The PDK used here is IHP SG13G2 with a modified .lib file: the timing, capacitance and power values were changed, while the .lef, .gds and wire RC files are unchanged. All results below are for the modified .lib, and differ from what the original PDK gives.

## src/rtl/tidc_txn_monitor_pkg.sv

```systemverilog
// Shared types and constants for the TIDC transaction monitor.
package tidc_mon_pkg;

   // Per-channel probe tracker state.
   typedef enum logic {
      PS_IDLE     = 1'b0,
      PS_WAIT_ACK = 1'b1
   } probe_state_t;

   // Default cycle budget between a probe request and its ack.
   localparam int unsigned DEFAULT_PROBE_TIMEOUT = 1000;

endpackage

```

## src/rtl/tidc_txn_monitor_probe_tracker.sv

```systemverilog
// One channel's probe request/ack tracker: state, latency, max latency and
// sticky timeout / protocol-error flags.
module tidc_probe_tracker
   import tidc_mon_pkg::*;
#(
   parameter int unsigned ADDR_W        = 64,
   parameter int unsigned PROBE_TIMEOUT = DEFAULT_PROBE_TIMEOUT,
   parameter int unsigned LAT_W         = $clog2(PROBE_TIMEOUT + 1)
) (
   input  logic              clk,
   input  logic              rst_n,
   input  logic              i_clear,
   input  logic              i_req_ev,
   input  logic [ADDR_W-1:0] i_req_addr,
   input  logic              i_ack_ev,
   input  logic [ADDR_W-1:0] i_ack_addr,
   output logic [LAT_W-1:0]  o_max_lat,
   output logic              o_timeout_flag,
   output logic              o_proto_err
);

   probe_state_t      r_state;
   logic [LAT_W-1:0]  r_lat;
   logic [LAT_W-1:0]  r_max_lat;
   logic [ADDR_W-1:0] r_addr;
   logic              r_timeout;
   logic              r_proto;

   logic [LAT_W-1:0]  w_lat_next;
   logic              w_lat_done;
   logic              w_ack_match;
   logic              w_same_cycle_match;

   // Latency seen by an event on this edge is the cycle count since the req edge.
   assign w_lat_next         = r_lat + 1'b1;
   assign w_lat_done         = (w_lat_next == LAT_W'(PROBE_TIMEOUT));
   assign w_ack_match        = (i_ack_addr == r_addr);
   assign w_same_cycle_match = (i_ack_addr == i_req_addr);

   // Probe FSM with latency tracking and sticky error flags.
   always_ff @(posedge clk) begin
      if (!rst_n) begin
         r_state   <= PS_IDLE;
         r_lat     <= '0;
         r_max_lat <= '0;
         r_addr    <= '0;
         r_timeout <= 1'b0;
         r_proto   <= 1'b0;
      end else if (i_clear) begin
         r_state   <= PS_IDLE;
         r_lat     <= '0;
         r_max_lat <= '0;
         r_timeout <= 1'b0;
         r_proto   <= 1'b0;
      end else begin
         case (r_state)
            PS_IDLE: begin
               if (i_req_ev) begin
                  r_addr <= i_req_addr;
                  r_lat  <= '0;
                  if (i_ack_ev) begin
                     // Same-cycle completion has latency 0, so max is unchanged.
                     if (!w_same_cycle_match) begin
                        r_proto <= 1'b1;
                     end
                  end else begin
                     r_state <= PS_WAIT_ACK;
                  end
               end else if (i_ack_ev) begin
                  r_proto <= 1'b1;
               end
            end
            PS_WAIT_ACK: begin
               if (i_req_ev) begin
                  r_proto <= 1'b1;
                  r_addr  <= i_req_addr;
                  r_lat   <= '0;
               end else if (i_ack_ev) begin
                  r_state <= PS_IDLE;
                  if (w_ack_match) begin
                     if (w_lat_next > r_max_lat) begin
                        r_max_lat <= w_lat_next;
                     end
                  end else begin
                     r_proto <= 1'b1;
                  end
               end else if (w_lat_done) begin
                  r_timeout <= 1'b1;
                  r_state   <= PS_IDLE;
               end else begin
                  r_lat <= w_lat_next;
               end
            end
            default: r_state <= PS_IDLE;
         endcase
      end
   end

   assign o_max_lat      = r_max_lat;
   assign o_timeout_flag = r_timeout;
   assign o_proto_err    = r_proto;

endmodule

```

## src/rtl/tidc_txn_monitor.sv

```systemverilog
// Transaction monitor: edge-detects L1/L2 valids, keeps saturating
// statistics, tracks L2 outstanding commands and per-channel probe latency.
module tidc_txn_monitor
   import tidc_mon_pkg::*;
#(
   parameter int unsigned NUM_L1        = 2,
   parameter int unsigned ADDR_W        = 64,
   parameter int unsigned CNT_W         = 32,
   parameter int unsigned PROBE_TIMEOUT = DEFAULT_PROBE_TIMEOUT,
   parameter int unsigned LAT_W         = $clog2(PROBE_TIMEOUT + 1),
   parameter int unsigned OUT_W         = 4
) (
   input  logic                     clk,
   input  logic                     rst_n,
   input  logic                     clear,
   input  logic [NUM_L1-1:0]        l1_data_valid,
   input  logic [NUM_L1-1:0]        l1_data_error,
   input  logic [NUM_L1-1:0]        probe_req_valid,
   input  logic [NUM_L1*ADDR_W-1:0] probe_req_addr,
   input  logic [NUM_L1-1:0]        probe_ack_valid,
   input  logic [NUM_L1*ADDR_W-1:0] probe_ack_addr,
   input  logic                     l2_cmd_valid,
   input  logic                     l2_response_valid,
   input  logic                     l2_response_error,
   output logic [CNT_W-1:0]         total_cycles,
   output logic [CNT_W-1:0]         success_count,
   output logic [CNT_W-1:0]         error_count,
   output logic [CNT_W-1:0]         probe_req_count,
   output logic [CNT_W-1:0]         probe_ack_count,
   output logic [CNT_W-1:0]         l2_cmd_count,
   output logic [NUM_L1*CNT_W-1:0]  txn_count,
   output logic [NUM_L1*LAT_W-1:0]  max_probe_lat,
   output logic [OUT_W-1:0]         l2_outstanding,
   output logic [NUM_L1-1:0]        timeout_flag,
   output logic [NUM_L1-1:0]        proto_err,
   output logic                     l2_proto_err,
   output logic                     any_error
);

   logic [NUM_L1-1:0] r_prev_dv;
   logic [NUM_L1-1:0] r_prev_req;
   logic [NUM_L1-1:0] r_prev_ack;
   logic              r_prev_cmd;
   logic              r_prev_resp;

   logic [CNT_W-1:0]  r_total;
   logic [CNT_W-1:0]  r_succ;
   logic [CNT_W-1:0]  r_err;
   logic [CNT_W-1:0]  r_preq;
   logic [CNT_W-1:0]  r_pack;
   logic [CNT_W-1:0]  r_cmd_cnt;
   logic [CNT_W-1:0]  r_txn [NUM_L1];
   logic [OUT_W-1:0]  r_out;
   logic              r_l2_perr;

   logic [NUM_L1-1:0] w_dv_ev;
   logic [NUM_L1-1:0] w_req_ev;
   logic [NUM_L1-1:0] w_ack_ev;
   logic              w_cmd_ev;
   logic              w_resp_ev;
   logic [4:0]        w_succ_inc;
   logic [4:0]        w_err_inc;
   logic [4:0]        w_req_inc;
   logic [4:0]        w_ack_inc;

   // Saturating add; the 6 guard bits cover any per-cycle increment.
   function automatic logic [CNT_W-1:0] f_sat_add(input logic [CNT_W-1:0] a,
                                                  input logic [4:0]       b);
      logic [CNT_W+5:0] s;
      s = {6'b0, a} + {{(CNT_W + 1){1'b0}}, b};
      return (s[CNT_W+5:CNT_W] != '0) ? {CNT_W{1'b1}} : s[CNT_W-1:0];
   endfunction

   assign w_dv_ev   = l1_data_valid   & ~r_prev_dv;
   assign w_req_ev  = probe_req_valid & ~r_prev_req;
   assign w_ack_ev  = probe_ack_valid & ~r_prev_ack;
   assign w_cmd_ev  = l2_cmd_valid      & ~r_prev_cmd;
   assign w_resp_ev = l2_response_valid & ~r_prev_resp;

   // Population counts of same-cycle events feeding the aggregate counters.
   always_comb begin
      w_succ_inc = 5'(w_resp_ev & 1'b0);
      w_err_inc  = 5'(w_resp_ev & l2_response_error);
      w_req_inc  = '0;
      w_ack_inc  = '0;
      for (int unsigned i = 0; i < NUM_L1; i++) begin
         w_succ_inc = w_succ_inc + 5'(w_dv_ev[i] & ~l1_data_error[i]);
         w_err_inc  = w_err_inc  + 5'(w_dv_ev[i] &  l1_data_error[i]);
         w_req_inc  = w_req_inc  + 5'(w_req_ev[i]);
         w_ack_inc  = w_ack_inc  + 5'(w_ack_ev[i]);
      end
   end

   // Previous-valid registers for edge detection; not affected by clear.
   always_ff @(posedge clk) begin
      if (!rst_n) begin
         r_prev_dv   <= '0;
         r_prev_req  <= '0;
         r_prev_ack  <= '0;
         r_prev_cmd  <= 1'b0;
         r_prev_resp <= 1'b0;
      end else begin
         r_prev_dv   <= l1_data_valid;
         r_prev_req  <= probe_req_valid;
         r_prev_ack  <= probe_ack_valid;
         r_prev_cmd  <= l2_cmd_valid;
         r_prev_resp <= l2_response_valid;
      end
   end

   // Saturating statistics counters.
   always_ff @(posedge clk) begin
      if (!rst_n || clear) begin
         r_total   <= '0;
         r_succ    <= '0;
         r_err     <= '0;
         r_preq    <= '0;
         r_pack    <= '0;
         r_cmd_cnt <= '0;
         for (int unsigned i = 0; i < NUM_L1; i++) begin
            r_txn[i] <= '0;
         end
      end else begin
         r_total   <= f_sat_add(r_total, 5'd1);
         r_succ    <= f_sat_add(r_succ, w_succ_inc);
         r_err     <= f_sat_add(r_err, w_err_inc);
         r_preq    <= f_sat_add(r_preq, w_req_inc);
         r_pack    <= f_sat_add(r_pack, w_ack_inc);
         r_cmd_cnt <= f_sat_add(r_cmd_cnt, 5'(w_cmd_ev));
         for (int unsigned i = 0; i < NUM_L1; i++) begin
            r_txn[i] <= f_sat_add(r_txn[i], 5'(w_dv_ev[i]));
         end
      end
   end

   // L2 outstanding tracker with underflow/overflow protocol error.
   always_ff @(posedge clk) begin
      if (!rst_n || clear) begin
         r_out     <= '0;
         r_l2_perr <= 1'b0;
      end else begin
         case ({w_cmd_ev, w_resp_ev})
            2'b10: begin
               if (r_out == '1) begin
                  r_l2_perr <= 1'b1;
               end else begin
                  r_out <= r_out + 1'b1;
               end
            end
            2'b01: begin
               if (r_out == '0) begin
                  r_l2_perr <= 1'b1;
               end else begin
                  r_out <= r_out - 1'b1;
               end
            end
            default: ;
         endcase
      end
   end

   for (genvar g = 0; g < NUM_L1; g++) begin : g_ch
      assign txn_count[g*CNT_W +: CNT_W] = r_txn[g];

      tidc_probe_tracker #(
         .ADDR_W        (ADDR_W),
         .PROBE_TIMEOUT (PROBE_TIMEOUT),
         .LAT_W         (LAT_W)
      ) u_trk (
         .clk            (clk),
         .rst_n          (rst_n),
         .i_clear        (clear),
         .i_req_ev       (w_req_ev[g]),
         .i_req_addr     (probe_req_addr[g*ADDR_W +: ADDR_W]),
         .i_ack_ev       (w_ack_ev[g]),
         .i_ack_addr     (probe_ack_addr[g*ADDR_W +: ADDR_W]),
         .o_max_lat      (max_probe_lat[g*LAT_W +: LAT_W]),
         .o_timeout_flag (timeout_flag[g]),
         .o_proto_err    (proto_err[g])
      );
   end

   assign total_cycles    = r_total;
   assign success_count   = r_succ;
   assign error_count     = r_err;
   assign probe_req_count = r_preq;
   assign probe_ack_count = r_pack;
   assign l2_cmd_count    = r_cmd_cnt;
   assign l2_outstanding  = r_out;
   assign l2_proto_err    = r_l2_perr;
   assign any_error       = (|timeout_flag) | (|proto_err) | r_l2_perr | (r_err != '0);

endmodule
```

## config.mk

```make
export PLATFORM = ihp-sg13g2
export DESIGN_NAME = tidc_txn_monitor
export DESIGN_NICKNAME = d
export VERILOG_FILES = /design/src/rtl/tidc_txn_monitor_pkg.sv /design/src/rtl/tidc_txn_monitor_probe_tracker.sv /design/src/rtl/tidc_txn_monitor.sv
export SDC_FILE = /design/constraint.sdc
export NUM_CORES = 1
export LEC_CHECK = 0
export ABC_AREA = 1
export BUFFER_PORTS_ARGS = -buffer_cell sg13g2_buf_2
export CORE_ASPECT_RATIO = 1.4
export CORE_UTILIZATION = 35
export DETAILED_ROUTE_END_ITERATION = 7
export LIB_FILES = /design/modified/sg13g2_stdcell_typ_1p20V_25C.lib
export REMOVE_ABC_BUFFERS = 1
export SLEW_MARGIN = 5
export SYNTH_ARGS = -nofsm -noshare
export SYNTH_HDL_FRONTEND = slang
export SYNTH_SLANG_ARGS = --single-unit
```

## constraint.sdc

```tcl
create_clock -name clk -period 2.8 [get_ports clk]
set_input_delay 0.14 -clock clk [delete_from_list [all_inputs] [get_ports clk]]
set_output_delay 0.14 -clock clk [all_outputs]
set_load 0.01 [all_outputs]
```

## ihp-sg13g2_excerpts/config.mk

```make
# Excerpt of ihp-sg13g2/config.mk
# The design's config.mk overrides what is set with ?=.
export DONT_USE_CELLS += \
sg13g2_lgcp_1 \
sg13g2_sighold \
sg13g2_slgcp_1 \
sg13g2_dfrbp_2
export IO_PLACER_V ?= Metal2
export IO_PLACER_H ?= Metal3
export CORE_MARGIN ?= 17.5
export PLACE_DENSITY ?= 0.65
export MIN_ROUTING_LAYER    ?= Metal2
export MAX_ROUTING_LAYER    ?= Metal5
```

## ihp-sg13g2_excerpts/tech.lef

```lef
# Excerpt of ihp-sg13g2/lef/sg13g2_tech.lef
LAYER Metal1
  TYPE ROUTING ;
  DIRECTION HORIZONTAL ;
  PITCH 0.42 ;
  WIDTH 0.16 ;
END Metal1
LAYER Metal2
  TYPE ROUTING ;
  DIRECTION VERTICAL ;
  PITCH 0.48 ;
  WIDTH 0.20 ;
END Metal2
LAYER Metal3
  TYPE ROUTING ;
  DIRECTION HORIZONTAL ;
  PITCH 0.42 ;
  WIDTH 0.20 ;
END Metal3
LAYER Metal4
  TYPE ROUTING ;
  DIRECTION VERTICAL ;
  PITCH 0.48 ;
  WIDTH 0.20 ;
END Metal4
LAYER Metal5
  TYPE ROUTING ;
  DIRECTION HORIZONTAL ;
  PITCH 0.42 ;
  WIDTH 0.20 ;
END Metal5
# Excerpt of ihp-sg13g2/lef/sg13g2_stdcell.lef
SITE CoreSite
  CLASS CORE ;
  SIZE 0.48 BY 3.78 ;
END CoreSite
```

## ihp-sg13g2_excerpts/setRC.tcl

```tcl
# Excerpt of ihp-sg13g2/setRC.tcl
# Resistance in kohm and capacitance in pF, per um of wire. Final timing uses extracted values instead.
set_layer_rc -layer Metal2 -resistance 2.53519E-03 -capacitance 1.69121E-04
set_layer_rc -layer Metal3 -resistance 1.54329E-03 -capacitance 1.82832E-04
set_layer_rc -layer Metal4 -resistance 6.31424E-04 -capacitance 1.66454E-04
set_layer_rc -layer Metal5 -resistance 6.84051E-04 -capacitance 8.57431E-05
set_wire_rc -signal -resistance 2.07259E-03 -capacitance 1.73072E-04
set_wire_rc -clock -resistance 2.48603E-03 -capacitance 1.44812E-04
```

## ihp-sg13g2_excerpts/modified/cells.lib

```liberty
/* modified .lib (not the original values) */
/* An excerpt, not the whole library; the values are the modified ones that the flow read. Cells:
   for some kinds of gate, the type with the most total area after synthesis (run 1). It also covers
   part of the worst setup path after synthesis (run 1). Delay tables are given for some arcs of
   that path, cut to the rows and columns near its slews and loads. Further tables are examples,
   with their first few index points only. Other cells, attributes and tables are omitted. */
/* /design/modified/sg13g2_stdcell_typ_1p20V_25C.lib (modified) */
library (sg13g2_stdcell_typ_1p20V_25C) {
  delay_model : table_lookup;
  capacitive_load_unit (1,pf);
  leakage_power_unit : "1pW";
  time_unit : "1ns";
  voltage_unit : "1V";
  nom_voltage : 1.2;
  power_lut_template (POWER_7x7ds1) {
    variable_1 : input_transition_time;
    variable_2 : total_output_net_capacitance;
  }
  lu_table_template (TIMING_DELAY_7x7ds1) {
    variable_1 : input_net_transition;
    variable_2 : total_output_net_capacitance;
  }
  power_lut_template (passive_POWER_7x1ds1) {
    variable_1 : input_transition_time;
  }
  cell (sg13g2_a21oi_1) {
    area : 9.072;
    cell_leakage_power : 66.3967;
    pin (Y) {
      direction : "output";
      function : "!((A1*A2)+B1)";
      max_capacitance : 0.3;
      internal_power () {
        related_pin : "B1";
        rise_power (POWER_7x7ds1) {
          index_1 ("0.0186, 0.0966, 0.174");
          index_2 ("0.001, 0.0234, 0.039");
          values ( \
            "0.00110239, 0.00132234, 0.00130205", \
            "0.00107317, 0.00120001, 0.00122361", \
            "0.00114887, 0.00116237, 0.00119162" \
          );
        }
      }
    }
    pin (A1) {
      direction : "input";
      capacitance : 0.002381;
    }
    pin (A2) {
      direction : "input";
      capacitance : 0.0024091;
    }
    pin (B1) {
      direction : "input";
      capacitance : 0.00227385;
    }
  }
  cell (sg13g2_a21oi_2) {
    area : 14.5152;
    pin (Y) {
      direction : "output";
      function : "!((A1*A2)+B1)";
      max_capacitance : 0.6;
      timing () {
        related_pin : "A1";
        timing_sense : negative_unate;
        timing_type : combinational;
        cell_rise (TIMING_DELAY_7x7ds1) {
          index_1 ("0.0186, 0.0966");
          index_2 ("0.001, 0.0468");
          values ( \
            "0.0286018, 0.119608", \
            "0.0450896, 0.141298" \
          );
        }
      }
    }
    pin (A1) {
      direction : "input";
      capacitance : 0.0045923;
    }
    pin (A2) {
      direction : "input";
      capacitance : 0.00480342;
    }
    pin (B1) {
      direction : "input";
      capacitance : 0.00445569;
    }
  }
  cell (sg13g2_and2_1) {
    area : 9.072;
    cell_leakage_power : 107.336;
    pin (X) {
      direction : "output";
      function : "(A*B)";
      max_capacitance : 0.3;
      timing () {
        related_pin : "A";
        timing_sense : positive_unate;
        timing_type : combinational;
        cell_rise (TIMING_DELAY_7x7ds1) {
          index_1 ("0.0186, 0.0966");
          index_2 ("0.001, 0.0234");
          values ( \
            "0.0556899, 0.113469", \
            "0.0827292, 0.141326" \
          );
        }
      }
    }
    pin (A) {
      direction : "input";
      capacitance : 0.0022883;
    }
    pin (B) {
      direction : "input";
      capacitance : 0.00228251;
    }
  }
  cell (sg13g2_buf_1) {
    area : 7.2576;
    cell_leakage_power : 79.4282;
    pin (X) {
      direction : "output";
      function : "A";
      max_capacitance : 0.3;
    }
    pin (A) {
      direction : "input";
      capacitance : 0.00203705;
    }
  }
  cell (sg13g2_buf_16) {
    area : 45.36;
    pin (X) {
      direction : "output";
      function : "A";
      max_capacitance : 4.8;
      timing () {
        related_pin : "A";
        timing_sense : positive_unate;
        timing_type : combinational;
        cell_fall (TIMING_DELAY_7x7ds1) {
          index_1 ("0.0186, 0.0966, 0.174");
          index_2 ("0.001, 0.3744");
          values ( \
            "0.0732226, 0.15029", \
            "0.116182, 0.19475", \
            "0.144705, 0.225642" \
          );
        }
      }
    }
    pin (A) {
      direction : "input";
      capacitance : 0.0153449;
    }
  }
  cell (sg13g2_dfrbpq_1) {
    area : 48.9888;
    cell_leakage_power : 219.522;
    pin (Q) {
      direction : "output";
      function : "IQ";
      max_capacitance : 0.3;
      timing () {
        related_pin : "CLK";
        timing_sense : non_unate;
        timing_type : rising_edge;
        cell_rise (TIMING_DELAY_7x7ds1) {
          index_1 ("0.0186, 0.0966");
          index_2 ("0.001, 0.0234, 0.039");
          values ( \
            "0.196953, 0.279161, 0.333739", \
            "0.244293, 0.327225, 0.381949" \
          );
        }
      }
    }
    pin (CLK) {
      direction : "input";
      capacitance : 0.0026035;
      internal_power () {
        rise_power (passive_POWER_7x1ds1) {
          index_1 ("0.0186, 0.0966");
          values ( \
            "0.0055234, 0.00533025" \
          );
        }
      }
    }
    pin (D) {
      direction : "input";
      capacitance : 0.00133444;
    }
    pin (RESET_B) {
      direction : "input";
      capacitance : 0.00478146;
    }
    ff (IQ,IQN) {
      clear : "RESET_B'";
      clocked_on : "CLK";
      next_state : "D";
    }
  }
  cell (sg13g2_inv_1) {
    area : 5.4432;
    cell_leakage_power : 30.2415;
    pin (Y) {
      direction : "output";
      function : "!(A)";
      max_capacitance : 0.3;
    }
    pin (A) {
      direction : "input";
      capacitance : 0.00321154;
    }
  }
  cell (sg13g2_inv_4) {
    area : 10.8864;
    pin (Y) {
      direction : "output";
      function : "!(A)";
      max_capacitance : 1.2;
      timing () {
        related_pin : "A";
        timing_sense : negative_unate;
        timing_type : combinational;
        cell_rise (TIMING_DELAY_7x7ds1) {
          index_1 ("0.0186, 0.0966");
          index_2 ("0.001, 0.0936");
          values ( \
            "0.0121983, 0.061619", \
            "0.0226782, 0.0925815" \
          );
        }
      }
    }
    pin (A) {
      direction : "input";
      capacitance : 0.0125676;
    }
  }
  cell (sg13g2_nand2_1) {
    area : 7.2576;
    cell_leakage_power : 64.184;
    pin (Y) {
      direction : "output";
      function : "!(A*B)";
      max_capacitance : 0.3;
    }
    pin (A) {
      direction : "input";
      capacitance : 0.00230874;
    }
    pin (B) {
      direction : "input";
      capacitance : 0.0023825;
    }
  }
  cell (sg13g2_nand2_2) {
    area : 10.8864;
    pin (Y) {
      direction : "output";
      function : "!(A*B)";
      max_capacitance : 0.6;
      timing () {
        related_pin : "A";
        timing_sense : negative_unate;
        timing_type : combinational;
        cell_fall (TIMING_DELAY_7x7ds1) {
          index_1 ("0.0186, 0.0966");
          index_2 ("0.001, 0.0468, 0.078");
          values ( \
            "0.0235951, 0.109214, 0.165737", \
            "0.0413646, 0.144402, 0.201612" \
          );
        }
      }
    }
    pin (A) {
      direction : "input";
      capacitance : 0.0044733;
    }
    pin (B) {
      direction : "input";
      capacitance : 0.0045705;
    }
  }
  cell (sg13g2_nor2_1) {
    area : 7.2576;
    cell_leakage_power : 69.6557;
    pin (Y) {
      direction : "output";
      function : "!(A+B)";
      max_capacitance : 0.3;
    }
    pin (A) {
      direction : "input";
      capacitance : 0.0031319;
    }
    pin (B) {
      direction : "input";
      capacitance : 0.00300663;
    }
  }
  cell (sg13g2_nor2b_2) {
    area : 12.7008;
    pin (Y) {
      direction : "output";
      function : "!(A+!B_N)";
      max_capacitance : 0.6;
      timing () {
        related_pin : "A";
        timing_sense : negative_unate;
        timing_type : combinational;
        cell_rise (TIMING_DELAY_7x7ds1) {
          index_1 ("0.0186, 0.0966, 0.174");
          index_2 ("0.001, 0.0468, 0.078");
          values ( \
            "0.0245775, 0.133534, 0.205674", \
            "0.0410442, 0.161794, 0.234046", \
            "0.0493626, 0.188658, 0.261939" \
          );
        }
      }
    }
    pin (A) {
      direction : "input";
      capacitance : 0.0058418;
    }
    pin (B_N) {
      direction : "input";
      capacitance : 0.00276088;
    }
  }
  cell (sg13g2_o21ai_1) {
    area : 9.072;
    cell_leakage_power : 103.845;
    pin (Y) {
      direction : "output";
      function : "!((A1+A2)*B1)";
      max_capacitance : 0.3;
      timing () {
        related_pin : "A1";
        timing_sense : negative_unate;
        timing_type : combinational;
        cell_rise (TIMING_DELAY_7x7ds1) {
          index_1 ("0.0186, 0.0966, 0.174");
          index_2 ("0.001, 0.0234, 0.039");
          values ( \
            "0.0701836, 0.234808, 0.347533", \
            "0.100116, 0.268834, 0.381856", \
            "0.119578, 0.297953, 0.411389" \
          );
        }
      }
    }
    pin (A1) {
      direction : "input";
      capacitance : 0.00350641;
    }
    pin (A2) {
      direction : "input";
      capacitance : 0.00347422;
    }
    pin (B1) {
      direction : "input";
      capacitance : 0.00333802;
    }
  }
  cell (sg13g2_or2_1) {
    area : 9.072;
    cell_leakage_power : 74.6817;
    pin (X) {
      direction : "output";
      function : "(A+B)";
      max_capacitance : 0.3;
      timing () {
        related_pin : "A";
        timing_sense : positive_unate;
        timing_type : combinational;
        cell_rise (TIMING_DELAY_7x7ds1) {
          index_1 ("0.0186, 0.0966, 0.174");
          index_2 ("0.001, 0.0234, 0.039");
          values ( \
            "0.0529847, 0.115001, 0.155828", \
            "0.0879186, 0.150426, 0.191303", \
            "0.110447, 0.173772, 0.21461" \
          );
        }
      }
    }
    pin (A) {
      direction : "input";
      capacitance : 0.00274031;
    }
    pin (B) {
      direction : "input";
      capacitance : 0.0025498;
    }
  }
  cell (sg13g2_tiehi) {
    area : 7.2576;
    cell_leakage_power : 32.517;
    pin (L_HI) {
      direction : "output";
      function : "1";
    }
  }
  cell (sg13g2_xnor2_1) {
    area : 14.5152;
    cell_leakage_power : 138.285;
    pin (Y) {
      direction : "output";
      function : "!(A^B)";
      max_capacitance : 0.3;
      timing () {
        related_pin : "A";
        timing_sense : non_unate;
        timing_type : combinational;
        cell_rise (TIMING_DELAY_7x7ds1) {
          index_1 ("0.0186, 0.0966, 0.174");
          index_2 ("0.001, 0.0234");
          values ( \
            "0.0592917, 0.203192", \
            "0.0893122, 0.238255", \
            "0.107961, 0.26854" \
          );
        }
      }
      internal_power () {
        related_pin : "B";
        rise_power (POWER_7x7ds1) {
          index_1 ("0.0186, 0.0966");
          index_2 ("0.001, 0.0234");
          values ( \
            "0.00612509, 0.00609963", \
            "0.00586545, 0.00598684" \
          );
        }
      }
    }
    pin (A) {
      direction : "input";
      capacitance : 0.00432878;
    }
    pin (B) {
      direction : "input";
      capacitance : 0.003918;
    }
  }
}
```

(results with the modified .lib)
# Word-level counts from Yosys, hierarchy flattened
# Memories as Yosys holds them, arrays and structs flattened.
# Cells that the tools add are included.
[totals]
reg_bits = 379
latchBits = 0
ram_bits = 64
romBits = 0
inputBits = 270
out_inout_bits = 286
word_cells = 189
mem_count = 1
[op_classes]
add_sub_neg = 17
multipliers = 0
n_div = 0
magnitude_cmp = 2
n_eq_ne = 27
n_shift = 0
n_mux = 59
bitwise_logic = 30
n_reduce_logical = 28
[mem_list]
columns = ["memory", "depth", "width", "rd", "rd_ports_with_merged_regs", "write_ports", "line_no", "rtl"]
rows = [
  ["r_txn", 2, 32, 2, 0, 2, "tidc_txn_monitor.sv:52", "logic [CNT_W-1:0] r_txn [NUM_L1];"],
]
[op_table]
columns = ["op", "n"]
rows = [
  ["32-bit two-way mux", 10],
  ["64-bit == test", 4],
  ["64-bit two-way mux", 2],
  ["32-bit by 1-bit adder with 33-bit output", 3],
  ["10-bit two-way mux", 8],
  ["32-bit by 2-bit adder with 33-bit output", 2],
  ["6-bit nonzero test", 8],
  ["10-bit case mux with 2 select lines", 2],
  ["32-bit by 1-bit adder with 33-bit output, second input constant", 1],
  ["32-bit by 3-bit adder with 33-bit output", 1],
  ["32-bit by 5-bit adder with 33-bit output", 1],
  ["32-bit nonzero test", 1],
  ["3-bit inequality test, second input constant", 10],
  ["1-bit two-way mux", 29],
  ["10-bit by 1-bit adder with 10-bit output, second input constant", 2],
  ["10-bit == test, second input constant", 2],
  ["10-bit > comparator", 2],
  ["2-bit inequality test, second input constant", 8],
  ["4-bit AND reduction", 4],
  ["3-bit AND reduction", 4],
  ["1-bit by 5-bit bitwise AND with 5-bit output", 2],
  ["1-bit inverter", 10],
  ["1-bit inverter with 5-bit output", 2],
  ["1-bit case mux with 2 select lines", 5],
  ["other kinds (21)", 40],
]

# Longest topological paths before layout
# Gate-level depths: netlist (run 1).
[depth]
ltp_word = 8
ltp_mapped = 27
mapped_depth_nobuf = 24

# Modules after synthesis
# From an unflattened synthesis (run 1), not the netlist that was laid out.
[hier_totals]
cells_unflattened = 3111
hier_area_um2 = 45771.8
[modules_own_cells]
columns = ["mod", "instances", "cells_per_inst", "area_per_inst_um2", "seq_area_each_um2"]
rows = [
  ["tidc_txn_monitor", 1, 1519, 25258.2, 13178.0],
  ["tidc_probe_tracker", 2, 796, 10256.8, 4262.0],
]

# Worst setup path after synthesis (run 1)
# Ideal clock, no wire load.
[synth_path]
path_kind = "flip-flop to flip-flop"
startpoint = "register r_cmd_cnt[0] (netlist: l2_cmd_count[0])"
endpoint = "register r_cmd_cnt[14] (netlist: l2_cmd_count[14])"
setup_ns = 0.153
t_arrival_ns = 2.086
t_required_ns = 2.647
path_slack_ns = 0.561
path_stages_with_launch = 24
n_path_buf = 7
period_less_slack_ns = 2.239
cell_sequence = "dfrbpq_1 > nand3_1 > buf_4 > nor3_2 > nand4_1 > buf_4 > nor3_2 > nand4_1 > buf_4 > nor3_2 > nand4_1 > buf_4 > nor2b_2 > nand4_1 > buf_4 > nor2b_2 > nand4_1 > nor2b_2 > nand2_2 > inv_4 > nand3_1 > buf_8 > buf_16 > a21oi_2"
[synth_via]
elab_chain_cells = 3
[synth_lines]
columns = ["element", "line_no", "rtl"]
rows = [
  ["from (decl)", "tidc_txn_monitor.sv:51", "logic [CNT_W-1:0] r_cmd_cnt;"],
  ["from (signal assigned)", "tidc_txn_monitor.sv:129", "r_cmd_cnt <= f_sat_add(r_cmd_cnt, 5'(w_cmd_ev));"],
  ["32-bit by 1-bit adder with 33-bit output (*)", "tidc_txn_monitor.sv:70", "s = {6'b0, a} + {{(CNT_W + 1){1'b0}}, b};"],
  ["6-bit nonzero test", "tidc_txn_monitor.sv:71", "return (s[CNT_W+5:CNT_W] != '0) ? {CNT_W{1'b1}} : s[CNT_W-1:0];"],
  ["32-bit two-way mux (*)", "tidc_txn_monitor.sv:71", ""],
]
# Mark *: on every way between the ends. The rest lies on a longest branch, timed or not.
# A chain may end at the register's enable or synchronous reset.

# Worst setup path after layout (run 1)
[layout_path]
startpoint = "input probe_req_valid[0]"
endpoint = "register r_preq[17] (netlist: probe_req_count[17])"
[layout_via]
elab_chain_cells = 5
[layout_lines]
columns = ["element", "line_no", "rtl"]
rows = [
  ["from (decl)", "tidc_txn_monitor.sv:18", "input logic [NUM_L1-1:0] probe_req_valid,"],
  ["2-bit bitwise AND (*)", "tidc_txn_monitor.sv:75", "assign w_req_ev = probe_req_valid & ~r_prev_req;"],
  ["1-bit by 1-bit adder with 2-bit output (*)", "tidc_txn_monitor.sv:89", "w_req_inc = w_req_inc + 5'(w_req_ev[i]);"],
  ["32-bit by 2-bit adder with 33-bit output (*)", "tidc_txn_monitor.sv:70", ""],
  ["6-bit nonzero test", "tidc_txn_monitor.sv:71", ""],
  ["32-bit two-way mux (*)", "tidc_txn_monitor.sv:71", ""],
  ["to (signal assigned)", "tidc_txn_monitor.sv:127", "r_preq <= f_sat_add(r_preq, w_req_inc);"],
  ["to (decl)", "tidc_txn_monitor.sv:49", "logic [CNT_W-1:0] r_preq;"],
]
# Marked as above.

# The excerpt's cells in the synthesized netlist (run 1)
[synth_cells_by_type]
columns = ["lib_cell", "n", "area_um2"]
rows = [
  ["dfrbpq_1", 443, 21702.0],
  ["a21oi_1", 423, 3837.5],
  ["xnor2_1", 216, 3135.3],
  ["inv_1", 429, 2335.1],
  ["o21ai_1", 189, 1714.6],
  ["nand2_1", 204, 1480.6],
  ["nor2_1", 160, 1161.2],
  ["buf_1", 147, 1066.9],
  ["a21oi_2", 43, 624.2],
  ["buf_16", 6, 272.2],
  ["nand2_2", 21, 228.6],
  ["and2_1", 15, 136.1],
  ["or2_1", 8, 72.6],
  ["nor2b_2", 4, 50.8],
  ["inv_4", 1, 10.9],
  ["tiehi", 1, 7.3],
  ["types not in the excerpt (21)", 644, 7363.2],
  ["total", 2954, 45198.9],
]

# Worst setup path after synthesis (run 1), arc by arc
# Ideal clock, no wire load.
[synth_launch]
path_kind = "flip-flop to flip-flop"
launch_clk_at_ns = 0.0000
[synth_arcs]
columns = ["lib_cell", "pins", "edge_in_out", "in_slew_ns", "fanout", "output_load_pF", "arc_delay_ns", "out_arrival_ns"]
rows = [
  ["dfrbpq_1", "CLK -> Q", "rise -> rise", 0.0000, 3, 0.0170, 0.2441, 0.2441],
  ["nand3_1", "C -> Y", "rise -> fall", 0.0988, 1, 0.0032, 0.0826, 0.3267],
  ["buf_4", "A -> X", "fall -> fall", 0.0480, 3, 0.0124, 0.0980, 0.4247],
  ["nor3_2", "C -> Y", "fall -> rise", 0.0298, 3, 0.0086, 0.0671, 0.4919],
  ["nand4_1", "A -> Y", "rise -> fall", 0.0725, 1, 0.0032, 0.0792, 0.5711],
  ["buf_4", "A -> X", "fall -> fall", 0.0705, 4, 0.0147, 0.1125, 0.6836],
  ["nor3_2", "C -> Y", "fall -> rise", 0.0326, 3, 0.0086, 0.0678, 0.7514],
  ["nand4_1", "A -> Y", "rise -> fall", 0.0729, 1, 0.0032, 0.0793, 0.8307],
  ["buf_4", "A -> X", "fall -> fall", 0.0705, 4, 0.0147, 0.1125, 0.9432],
  ["nor3_2", "C -> Y", "fall -> rise", 0.0326, 3, 0.0086, 0.0678, 1.0110],
  ["nand4_1", "A -> Y", "rise -> fall", 0.0729, 1, 0.0032, 0.0793, 1.0903],
  ["buf_4", "A -> X", "fall -> fall", 0.0705, 3, 0.0119, 0.1102, 1.2005],
  ["nor2b_2", "A -> Y", "fall -> rise", 0.0302, 3, 0.0086, 0.0453, 1.2458],
  ["nand4_1", "A -> Y", "rise -> fall", 0.0440, 1, 0.0032, 0.0709, 1.3166],
  ["buf_4", "A -> X", "fall -> fall", 0.0705, 3, 0.0119, 0.1102, 1.4268],
  ["nor2b_2", "A -> Y", "fall -> rise", 0.0302, 3, 0.0086, 0.0454, 1.4722],
  ["nand4_1", "A -> Y", "rise -> fall", 0.0442, 2, 0.0096, 0.1149, 1.5871],
  ["nor2b_2", "A -> Y", "fall -> rise", 0.1249, 4, 0.0129, 0.0773, 1.6644],
  ["nand2_2", "A -> Y", "rise -> fall", 0.0696, 3, 0.0191, 0.0736, 1.7381],
  ["inv_4", "A -> Y", "fall -> rise", 0.0638, 5, 0.0119, 0.0255, 1.7635],
  ["nand3_1", "A -> Y", "rise -> fall", 0.0203, 1, 0.0076, 0.0719, 1.8354],
  ["buf_8", "A -> X", "fall -> fall", 0.0762, 9, 0.0470, 0.1240, 1.9594],
  ["buf_16", "A -> X", "fall -> fall", 0.0402, 10, 0.0464, 0.0945, 2.0540],
  ["a21oi_2", "A1 -> Y", "fall -> rise", 0.0294, 1, 0.0013, 0.0315, 2.0855],
]
[synth_capture]
t_arrival_ns = 2.0855
t_required_ns = 2.6470
path_slack_ns = 0.5615

(results with the modified .lib)
==> results of run 1 <==
[how the worst max path moves through the flow]
stage / start / endpoint / slack [ns] / cells after the start
2_1_floorplan: r_prev_req[0] / g_ch[0].u_trk.r_addr[10] / 0.02 / 6
3_3_place_gp: l2_cmd_count[0] / l2_cmd_count[30] / 0.25 / 17
3_5_place_dp: l2_cmd_count[0] / l2_cmd_count[30] / 0.13 / 17
4_1_cts: l2_cmd_count[0] / l2_cmd_count[30] / 0.10 / 17
5_1_grt: l2_cmd_count[0] / l2_cmd_count[1] / -0.03 / 17
6_report: probe_req_valid[0] / probe_req_count[17] / 0.22 / 24
[stage by stage]
| step | util, % | instances | setup slack (ns) |
|---|---|---|---|
| detailed placement | 40.92 | 3908 | 0.1277 |
| CTS | 45.00 | 4113 | 0.1020 |
| global route | 45.19 | 4144 | -0.03308 |
| global placement | 40.92 | 3908 | 0.2524 |
| finish | 45.19 | 4144 | 0.2232 |
| floorplan | - | 3190 | 0.01544 |
[power by group through the flow]
stage | combinational, mW | clock [mW] | sequential (mW)
after floorplan | 0.345 | 0 | 4.44
after global routing | 0.896 | 4.26 | 4.43
after detailed placement | 0.693 | 0 | 4.46
after CTS | 0.778 | 4.02 | 4.42
after global placement | 0.688 | 0 | 4.46
final | 0.796 | 3.92 | 4.42
[sequential cells by signal, summed over array words and instances (netlist names)]
register / count
probe_req_count: 32
r_prev_cmd: 1
g_ch.u_trk.r_addr: 128
probe_ack_count: 32
g_ch.u_trk.r_state: 2
l2_cmd_count: 32
g_ch.u_trk.r_lat: 20
r_prev_resp: 1
r_prev_dv: 2
l2_proto_err: 1
r_txn: 64
r_prev_req: 2
g_ch.u_trk.o_proto_err: 2
g_ch.u_trk.o_timeout_flag: 2
l2_outstanding: 4
r_prev_ack: 2
g_ch.u_trk.o_max_lat: 20
error_count: 32
success_count: 32
total_cycles: 32
[cell type report]
cell class	instances	area [µm²]
Clock inverter	1	10.89
Sequential cell	443	21700
Timing Repair Buffer	888	8738
Fill cell	7676	70400
Clock buffer	65	2948
Multi-Input combinational cell	1871	19050
Tie cell	443	3215
Inverter	433	2368
[tightest hold or removal path: stages]
cell,delay (ns)
buf_2,0.14
o21ai_1,0.07
a21oi_1,0.03
[metal layers]
| metal | part of all wire, % | routed length [µm] |
|---|---|---|
| Metal3 | 44 | 49870 |
| Metal4 | 5.4 | 6042 |
| Metal2 | 50 | 56960 |
| Metal5 | 0.023 | 26 |
[synthesized netlist by cell type (all sizes together) (27+ instances only)]
cell,instances,area [µm²]
nand3,77,698.5
dfrbpq,443,21700
nor3,58,693.1
nand2b,73,662.3
xor2,88,1277
a22oi,39,423.1
a221oi,27,391.9
nand4,90,979.8
nor2b,38,359.3
nand2,225,1709
o21ai,189,1715
a21oi,466,4462
nor2,183,1412
xnor2,216,3135
buf,206,2072
inv,433,2368
nor4,54,598.8
[cells by family (layout without fill, tap and decap cells)]
family / Yosys count / after routing / synth area share [%]
AND/OR/NAND/NOR: 841 / 841 / 16.78
AO/OA/AOI/OAI: 726 / 726 / 15.61
buffers and inverters: 639 / 1387 / 9.823
flip-flops: 443 / 443 / 48.01
XOR/XNOR: 304 / 304 / 9.763
other: 1 / 443 / 0.01606
[timing repair]
action | 4_1_cts | 5_1_grt
setup buffers | 0 | 31
hold endpoints to repair | 138 | 0
resized for setup | 0 | 3
hold buffers | 139 | 0
setup endpoints to repair | 0 | 76
==> results.md, run 1 <==
- Status: finished, final reports clean
- Cells after Synth: 2954
- Max_cap viols: 0
- CP max-delay cell: dlygate4sd3_1
- Achievable clock frequency: 388.1 MHz
- Yosys warnings: 1
- Most utilized layer in the global route result: Metal2
- Post-route ant nets: 0
- Cell chosen for the clock root: buf_16
- Register area share after synthesis: 48.01%
- # setup viols final: 0
- Flop pwr share: 48.4%
- Worst Hold End: g_ch[0].u_trk.r_addr[25]
- Critical path class: in2reg
- Share of post-route cells with drive strength above 1: 18.05%
- CP max FO: 7
- Worst reg2reg endpoint: error_count[16]
- Post-DR vias/cell: 5.509
- Die width: 338.7 µm
- Max-fanout violation count: 0
- FF+latch count, synth: 443
- Worst EP required: 2.99 ns
- Flop2flop setup slack: 0.29 ns
- H-tree depth: 3
- Reg clk slew, reported paths: 0.03 ns
- Hold Crit Class: in2reg
- Die height: 460.2 µm
- Crit path time final: 2.577 ns
- Prevailing post-synth register cell: dfrbpq_1
- Critical path buffer and inverter count: 4
- GRT Metal4 Usage: 0.7483%
- Crit share post-route: 92.03%
- Metal3 usage: 14.44%
- Clock power share: 42.9%
- Initial antenna violation count: 0
- Global-route wire length before repair: 166300 µm
- Tot Pwr: 9.136 mW
- Crit path DAT: 2.76 ns
- Critical path launch point type: input port
- Setup TNS: 0 ns
- DRT iter0 DRCs: 1468
- HPWL after detailed placement: 91850 µm
- Cell Area, Synth: 0.04520 mm²
- Cell Pwr Density: 157.4 mW/mm²
- Fin Clk Skew: 0.009817 ns
- N_diodes: 0
- CTS tree: built
- Total die area: 0.1559 mm²
- NetSw: 2.373 mW
- # rows: 112
- Initial Util: 35.19%
- Largest net degree at the start of global routing: 9
- Crit path capture type: flip-flop
- Top-Level Pins: 556
- Maximum vdd drop: 4.337 mV
- Leakage power: 2691 nW
- GRT Residual Overflow: 0
- Final-report hold violation count: 0
- Core area: 0.1284 mm²
- Critical-path cell list: dlygate4sd3_1, buf_2, nand2_1, nand2_1, a21oi_2, nor2_2, nand2_2, nor2_2, nand2_2, nor2_2, nand2_2, nor2_2, nand3_1, nor3_2, nand4_1, nor3_2, nand2_2, nor3_2, nand4_1, nor2_2, nand3b_1, buf_1, buf_1, a21oi_1
- GRT Util Overall: 9.210%
- Syn_area_per_cell: 15.30 µm²
- Clock sink total: 443
- Routed WL: 112900 µm
- Rel. slew slack: 87.81%
- Switching share of power: 25.97%
- WL/cell: 27.24 µm
- Pre-antenna DRT Iters: 5
- Worst path most repeated cell: nor2_2
- Most common library cell in the layout ignoring fill and taps: buf_2
- Gp weighted congestion: 0.5815
- CP delay by family, top: simple AND/OR/NAND/NOR gates
- Port buffer count: 555
- Final Hold Slack: 0.07578 ns
- Max-slew violation count: 0
- Final Cell Area: 0.05803 mm²
- Final net count: 4415
- Metal2 GRT Util: 22.54%
- Commonest cells after routing, fill and taps aside: buf_2 (561), dfrbpq_1 (443), tiehi (443)
- Clk buf depth: 3
- Reg-to-Reg Start: error_count[0]
- Cells on worst reg2reg path: 22
- Worst Tran Pin Value: 0.3055 ns
- Clock latency on the worst-skew pair: 0.35 ns
- Hold_sp: rst_n
- Combinational share of power: 8.7%
- Int Pwr: 6.761 mW
- DRC violations left: 0
- Placed Area: 0.05256 mm²
- Area Growth Syn to Fin: 28.39%
- Vias in the first global route: 22810
- Total number of vias: 22830
- CTS Buf Count: 65
- Hold depth: 3
- N_taps: 0
- Library cells used by synthesis: 37
- Max incr delay on CP: 0.40 ns
Note: power is estimated with default switching activity, not from simulation.
==> inputs of run 2 (changes only) <==
--- a/config.mk
+++ b/config.mk
@@ -8,9 +8,10 @@
 export ABC_AREA = 1
 export BUFFER_PORTS_ARGS = -buffer_cell sg13g2_buf_2
 export CORE_ASPECT_RATIO = 1.4
-export CORE_UTILIZATION = 35
+export CORE_UTILIZATION = 56
 export DETAILED_ROUTE_END_ITERATION = 7
 export LIB_FILES = /design/modified/sg13g2_stdcell_typ_1p20V_25C.lib
+export PLACE_DENSITY = 0.82
 export REMOVE_ABC_BUFFERS = 1
 export SLEW_MARGIN = 5
 export SYNTH_ARGS = -nofsm -noshare
==> constraint.sdc (replaced) <==
create_clock -name clk -period 2.8 [get_ports clk]
set_input_delay 0.42 -clock clk [delete_from_list [all_inputs] [get_ports clk]]
set_output_delay 0.42 -clock clk [all_outputs]
set_load 0.01 [all_outputs]
(results with the modified .lib)
==> results.md, run 2 (same netlist as run 1, synthesis figures left out) <==
- Total die area: 0.1021 mm²
- Top flop regs: g_ch.u_trk.r_addr: 128 flops, r_txn: 64 flops
- Rel. slew slack: 86.96%
- Flop2flop setup slack: 0.33 ns
- HPWL after detailed placement: 85250 µm
- Worst Tran Pin Value: 0.3270 ns
- Postcts setup bufs: 0
- Die height: 371.2 µm
- Cell Pwr Density: 161.3 mW/mm²
- Pre-antenna DRT Iters: 4
- Commonest cells after routing, fill and taps aside: buf_2 (564), dfrbpq_1 (443), tiehi (443)
- Max_cap viols: 0
- CP max FO: 8
- Worst reg2reg endpoint: total_cycles[2]
- Final Hold Slack: 0.2535 ns
- Max-slew violation count: 0
- WL/cell: 25.80 µm
- Largest net degree at the start of global routing: 9
- Crit path capture type: flip-flop
- Post-CTS sizing: 0
- Max-fanout violation count: 0
- Area Growth Syn to Fin: 22.93%
- Post-route ant nets: 0
- Final net count: 4250
- N_diodes: 0
- Worst EP required: 2.97 ns
- N_taps: 0
- Maximum vdd drop: 4.992 mV
- Int Pwr: 6.697 mW
- Flop pwr share: 49.3%
- Placed cells: 3913
- Fin Clk Skew: 0.006361 ns
- Vias in the first global route: 21980
- Achievable clock frequency: 405.0 MHz
- Status: finished, final reports clean
- Post-DR vias/cell: 5.583
- Highest metal used: Metal5
- Hold Crit Class: in2reg
- Share of post-route cells with drive strength above 1: 18.82%
- Max incr delay on CP: 0.28 ns
- Hold_sp: probe_req_addr[9]
- RSZ-0062 raised after global routing: false
- WL Metal2: 50220 µm
- Critical path buffer and inverter count: 1
- DRT iter0 DRCs: 1255
- NetSw: 2.265 mW
- Combinational share of power: 7.9%
- Critical path launch point type: flip-flop
- Initial antenna violation count: 0
- Crit share post-route: 88.18%
- Reg clk slew, reported paths: 0.03 ns
- Cell chosen for the clock root: buf_16
- DRC violations left: 0
- Clock sink total: 443
- Reg-to-Reg Start: total_cycles[0]
- # rows: 88
- Cells on worst reg2reg path: 19
- Switching share of power: 25.27%
- GRT Util Overall: 12.85%
- Port buffer count: 555
- CTS tree: built
- Gp weighted congestion: 0.6308
- GRT Residual Overflow: 0
- Die width: 275.1 µm
- Clock power share: 42.8%
- Crit path DAT: 2.64 ns
- Global-route wire length before repair: 154200 µm
- Max reg flops: 128
- Clk buf depth: 3
- # setup viols final: 0
- Hold depth: 3
- Non-filler cells, final: 3979
- Final-report hold violation count: 0
- Initial Util: 56.73%
- Cts hold-fix bufs: 0
- Leakage power: 1053 nW
- Top reg by flops: g_ch.u_trk.r_addr
- Routed WL: 102700 µm
- Clock latency on the worst-skew pair: 0.33 ns
- Critical path class: reg2reg
- Top-Level Pins: 556
- H-tree depth: 3
- Metal3 WL: 46430 µm
- CP delay by family, top: simple AND/OR/NAND/NOR gates
- Total number of vias: 22210
- Worst Hold End: g_ch[0].u_trk.r_addr[9]
- Most common library cell in the layout ignoring fill and taps: buf_2
- Core area: 0.07967 mm²
- DR WL Metal4: 5865 µm
- CTS Buf Count: 65
- Critical-path cell list: nand3_1, nor2_2, nand2_1, nor2_1, nand2_2, nor2_2, nand2_2, nor2_2, nand3_1, nor4_2, nand3_1, nor3_1, nand3_1, nor4_1, nand3_1, nor2_1, nand2_1, buf_1, a21oi_1
- CP max-delay cell: dfrbpq_1
- Worst path most repeated cell: nand3_1
- Crit path time final: 2.469 ns
==> run 2: worst max path at each step <==
stage / from / depth (start not counted) / to
final: total_cycles[0] / 19 / total_cycles[2]
after global routing: r_txn[0][32] / 15 / r_txn[0][42]
after CTS: total_cycles[0] / 19 / total_cycles[2]
after detailed placement: l1_data_valid[0] / 24 / success_count[1]
after global placement: l1_data_valid[0] / 24 / success_count[23]
after floorplan: probe_req_valid[0] / 5 / g_ch[0].u_trk.r_addr[10]
==> run 2: area by class of cell <==
| class | count | area [µm²] |
|---|---|---|
| tie | 443 | 3215 |
| clock buffer | 65 | 2948 |
| inverter | 433 | 2368 |
| multi-input combinational | 1871 | 19050 |
| sequential | 443 | 21700 |
| clock inverter | 1 | 10.89 |
| fill | 3846 | 24110 |
| timing repair buffer | 723 | 6271 |
==> run 2: power groups by stage <==
stage	clock network [mW]	logic, mW	registers, mW
after global placement	0	0.665	4.46
final	3.84	0.704	4.42
after detailed placement	0	0.676	4.46
after CTS	3.89	0.683	4.42
after global routing	4.10	0.793	4.43
after floorplan	0	0.345	4.44
==> run 2: routing by layer <==
| layer | up-vias | track usage, % |
|---|---|---|
| Metal1 | 11650 | - |
| Metal2 | 9790 | 31.15 |
| Metal3 | 762 | 20.75 |
| Metal4 | 13 | 0.5892 |
| Metal5 | - | 0 |
==> run 2: worst min-delay path: stages <==
cell     delay (ns)
buf_2          0.07
inv_1          0.02
a21oi_1        0.03
==> run 2: stage by stage <==
stage	setup TNS (ns)	instance area (µm²)	worst slack, ns	util (%)	power, mW
floorplan	-3.071	46340	-0.1940	-	4.788
global placement	0	52610	0.1943	66.03	5.123
detailed placement	0	52610	0.07904	66.03	5.136
CTS	0	55570	0.3407	69.74	8.995
global route	0	55570	0.04963	69.74	9.327
finish	0	55570	0.3308	69.74	8.963
==> inputs of run 3 (changes only) <==
--- a/config.mk
+++ b/config.mk
@@ -12,6 +12,7 @@
 export DETAILED_ROUTE_END_ITERATION = 7
 export LIB_FILES = /design/modified/sg13g2_stdcell_typ_1p20V_25C.lib
 export PLACE_DENSITY = 0.82
+export RECOVER_POWER = 25
 export REMOVE_ABC_BUFFERS = 1
 export SLEW_MARGIN = 5
 export SYNTH_ARGS = -nofsm -noshare
(results with the modified .lib)
==> results.md, run 3 (same netlist as run 1, synthesis figures left out) <==
- Status: finished, final reports clean
- Die height: 371.2 µm
- Vias in the first global route: 21980
- Global-route wire length before repair: 154200 µm
- Worst EP required: 2.97 ns
- Commonest cells after routing, fill and taps aside: dfrbpq_1 (443), tiehi (443), inv_1 (429)
- Max reg flops: 128
- Top reg by flops: g_ch.u_trk.r_addr
- Max-slew violation count: 0
- Worst reg2reg endpoint: r_txn[0][42]
- Port buffer count: 555
- Crit path capture type: flip-flop
- DRC violations left: 0
- Core area: 0.07967 mm²
- Final Hold Slack: 0.2526 ns
- Cell Pwr Density: 162.2 mW/mm²
- # rows: 88
- Clock latency on the worst-skew pair: 0.33 ns
- Area Growth Syn to Fin: 22.23%
- Clock sink total: 443
- Hold_sp: probe_req_addr[9]
- CTS tree: built
- H-tree depth: 3
- Die width: 275.1 µm
- Initial antenna violation count: 0
- Top flop regs: g_ch.u_trk.r_addr: 128 flops, r_txn: 64 flops
- GRT Residual Overflow: 0
- Dpl ws: 0.07904 ns
- Placed cells: 3913
- Max-fanout violation count: 0
- Maximum vdd drop: 4.669 mV
- Total die area: 0.1021 mm²
- Critical path buffer and inverter count: 1
- Max incr delay on CP: 0.27 ns
- HPWL after detailed placement: 85250 µm
- Crit path time final: 2.474 ns
- Post-route ant nets: 0
- Share of post-route cells with drive strength above 1: 14.45%
- Final-report hold violation count: 0
- CP delay by family, top: simple AND/OR/NAND/NOR gates
- Critical path launch point type: flip-flop
- Routed WL: 102400 µm
- # setup viols final: 0
- Leakage power: 1047 nW
- Final core occ: 69.35%
- Crit share post-route: 88.36%
- Hold Crit Class: in2reg
- CTS Buf Count: 65
- Achievable clock frequency: 404.2 MHz
- Worst Tran Pin Value: 0.3281 ns
- Pre-antenna DRT Iters: 5
- Max_cap viols: 0
- Cts hold-fix bufs: 0
- Fin Clk Skew: 0.004933 ns
- Final net count: 4250
- Reg clk slew, reported paths: 0.03 ns
- Reg-to-Reg Start: r_txn[0][32]
- # fillers: 3941
- CP max-delay cell: dfrbpq_1
- N_taps: 0
- Largest net degree at the start of global routing: 9
- Worst path most repeated cell: nand4_1
- RSZ-0062 raised after global routing: false
- Critical path class: reg2reg
- GRT Util Overall: 12.85%
- Clk buf depth: 3
- Rel. slew slack: 86.91%
- Cells on worst reg2reg path: 15
- WL/cell: 25.75 µm
- Fin worst setup slack: 0.3260 ns
- Gp weighted congestion: 0.6308
- Flop2flop setup slack: 0.33 ns
- Post-DR vias/cell: 5.596
- Postcts setup bufs: 0
- Hold depth: 3
- Worst Hold End: g_ch[0].u_trk.r_addr[9]
- Cell chosen for the clock root: buf_16
- N_diodes: 0
- Critical-path cell list: nand3_1, nor3_2, nand4_1, nor3_2, nand4_1, nor2_1, nand4_1, nor3_1, nand3_1, nor3_1, nand4_1, nor2_1, nand2_1, buf_1, a21oi_1
- Initial Util: 56.73%
- CP max FO: 8
- Total number of vias: 22270
- DRT iter0 DRCs: 1325
- Post-CTS sizing: 0
- Crit path DAT: 2.65 ns
- Setup TNS: 0 ns
- Non-filler cells, final: 3979
- Top-Level Pins: 556
==> run 3: changes by cell type in the layout (fill, tap and decap cells not counted) <==
cell	before	now
buf_2	564	390
buf_1	159	333
==> run 3: power breakdown <==
group	internal [mW]	total, mW	switching, mW
clock	2.12	3.84	1.71
combinational	0.209	0.703	0.494
sequential	4.36	4.42	0.0584
==> run 3: metal layers <==
metal	track usage (%)	routed length (µm)
Metal2	31.15	50330
Metal3	20.75	46550
Metal4	0.5892	5493
Metal5	0	63
==> run 3: worst min-delay path, stage by stage <==
cell     delay [ns]
buf_2          0.07
inv_1          0.02
a21oi_1        0.03
==> run 3: cell type report <==
cell class	instances	area, µm²	area share, %
timing repair buffer	723	5955	10.78
multi-input combinational	1871	19050	34.48
sequential	443	21700	39.28
clock buffer	65	2948	5.336
inverter	433	2368	4.286
clock inverter	1	10.89	0.01970
tie	443	3215	5.819
==> run 3: worst max path at each step <==
stage                                     endpoint  cells past startpoint          startpoint
final                                 r_txn[0][42]                     15        r_txn[0][32]
after global routing                  r_txn[0][42]                     15        r_txn[0][32]
after CTS                          total_cycles[2]                     19     total_cycles[0]
after detailed placement          success_count[1]                     24    l1_data_valid[0]
after global placement           success_count[23]                     24    l1_data_valid[0]
after floorplan           g_ch[0].u_trk.r_addr[10]                      5  probe_req_valid[0]
==> run 3: metrics by stage <==
step | cell area, µm² | total power [mW]
2_1_floorplan | 46340 | 4.788
3_3_place_gp | 52610 | 5.123
3_5_place_dp | 52610 | 5.136
4_1_cts | 55570 | 8.995
5_1_grt | 55250 | 9.325
6_report | 55250 | 8.964
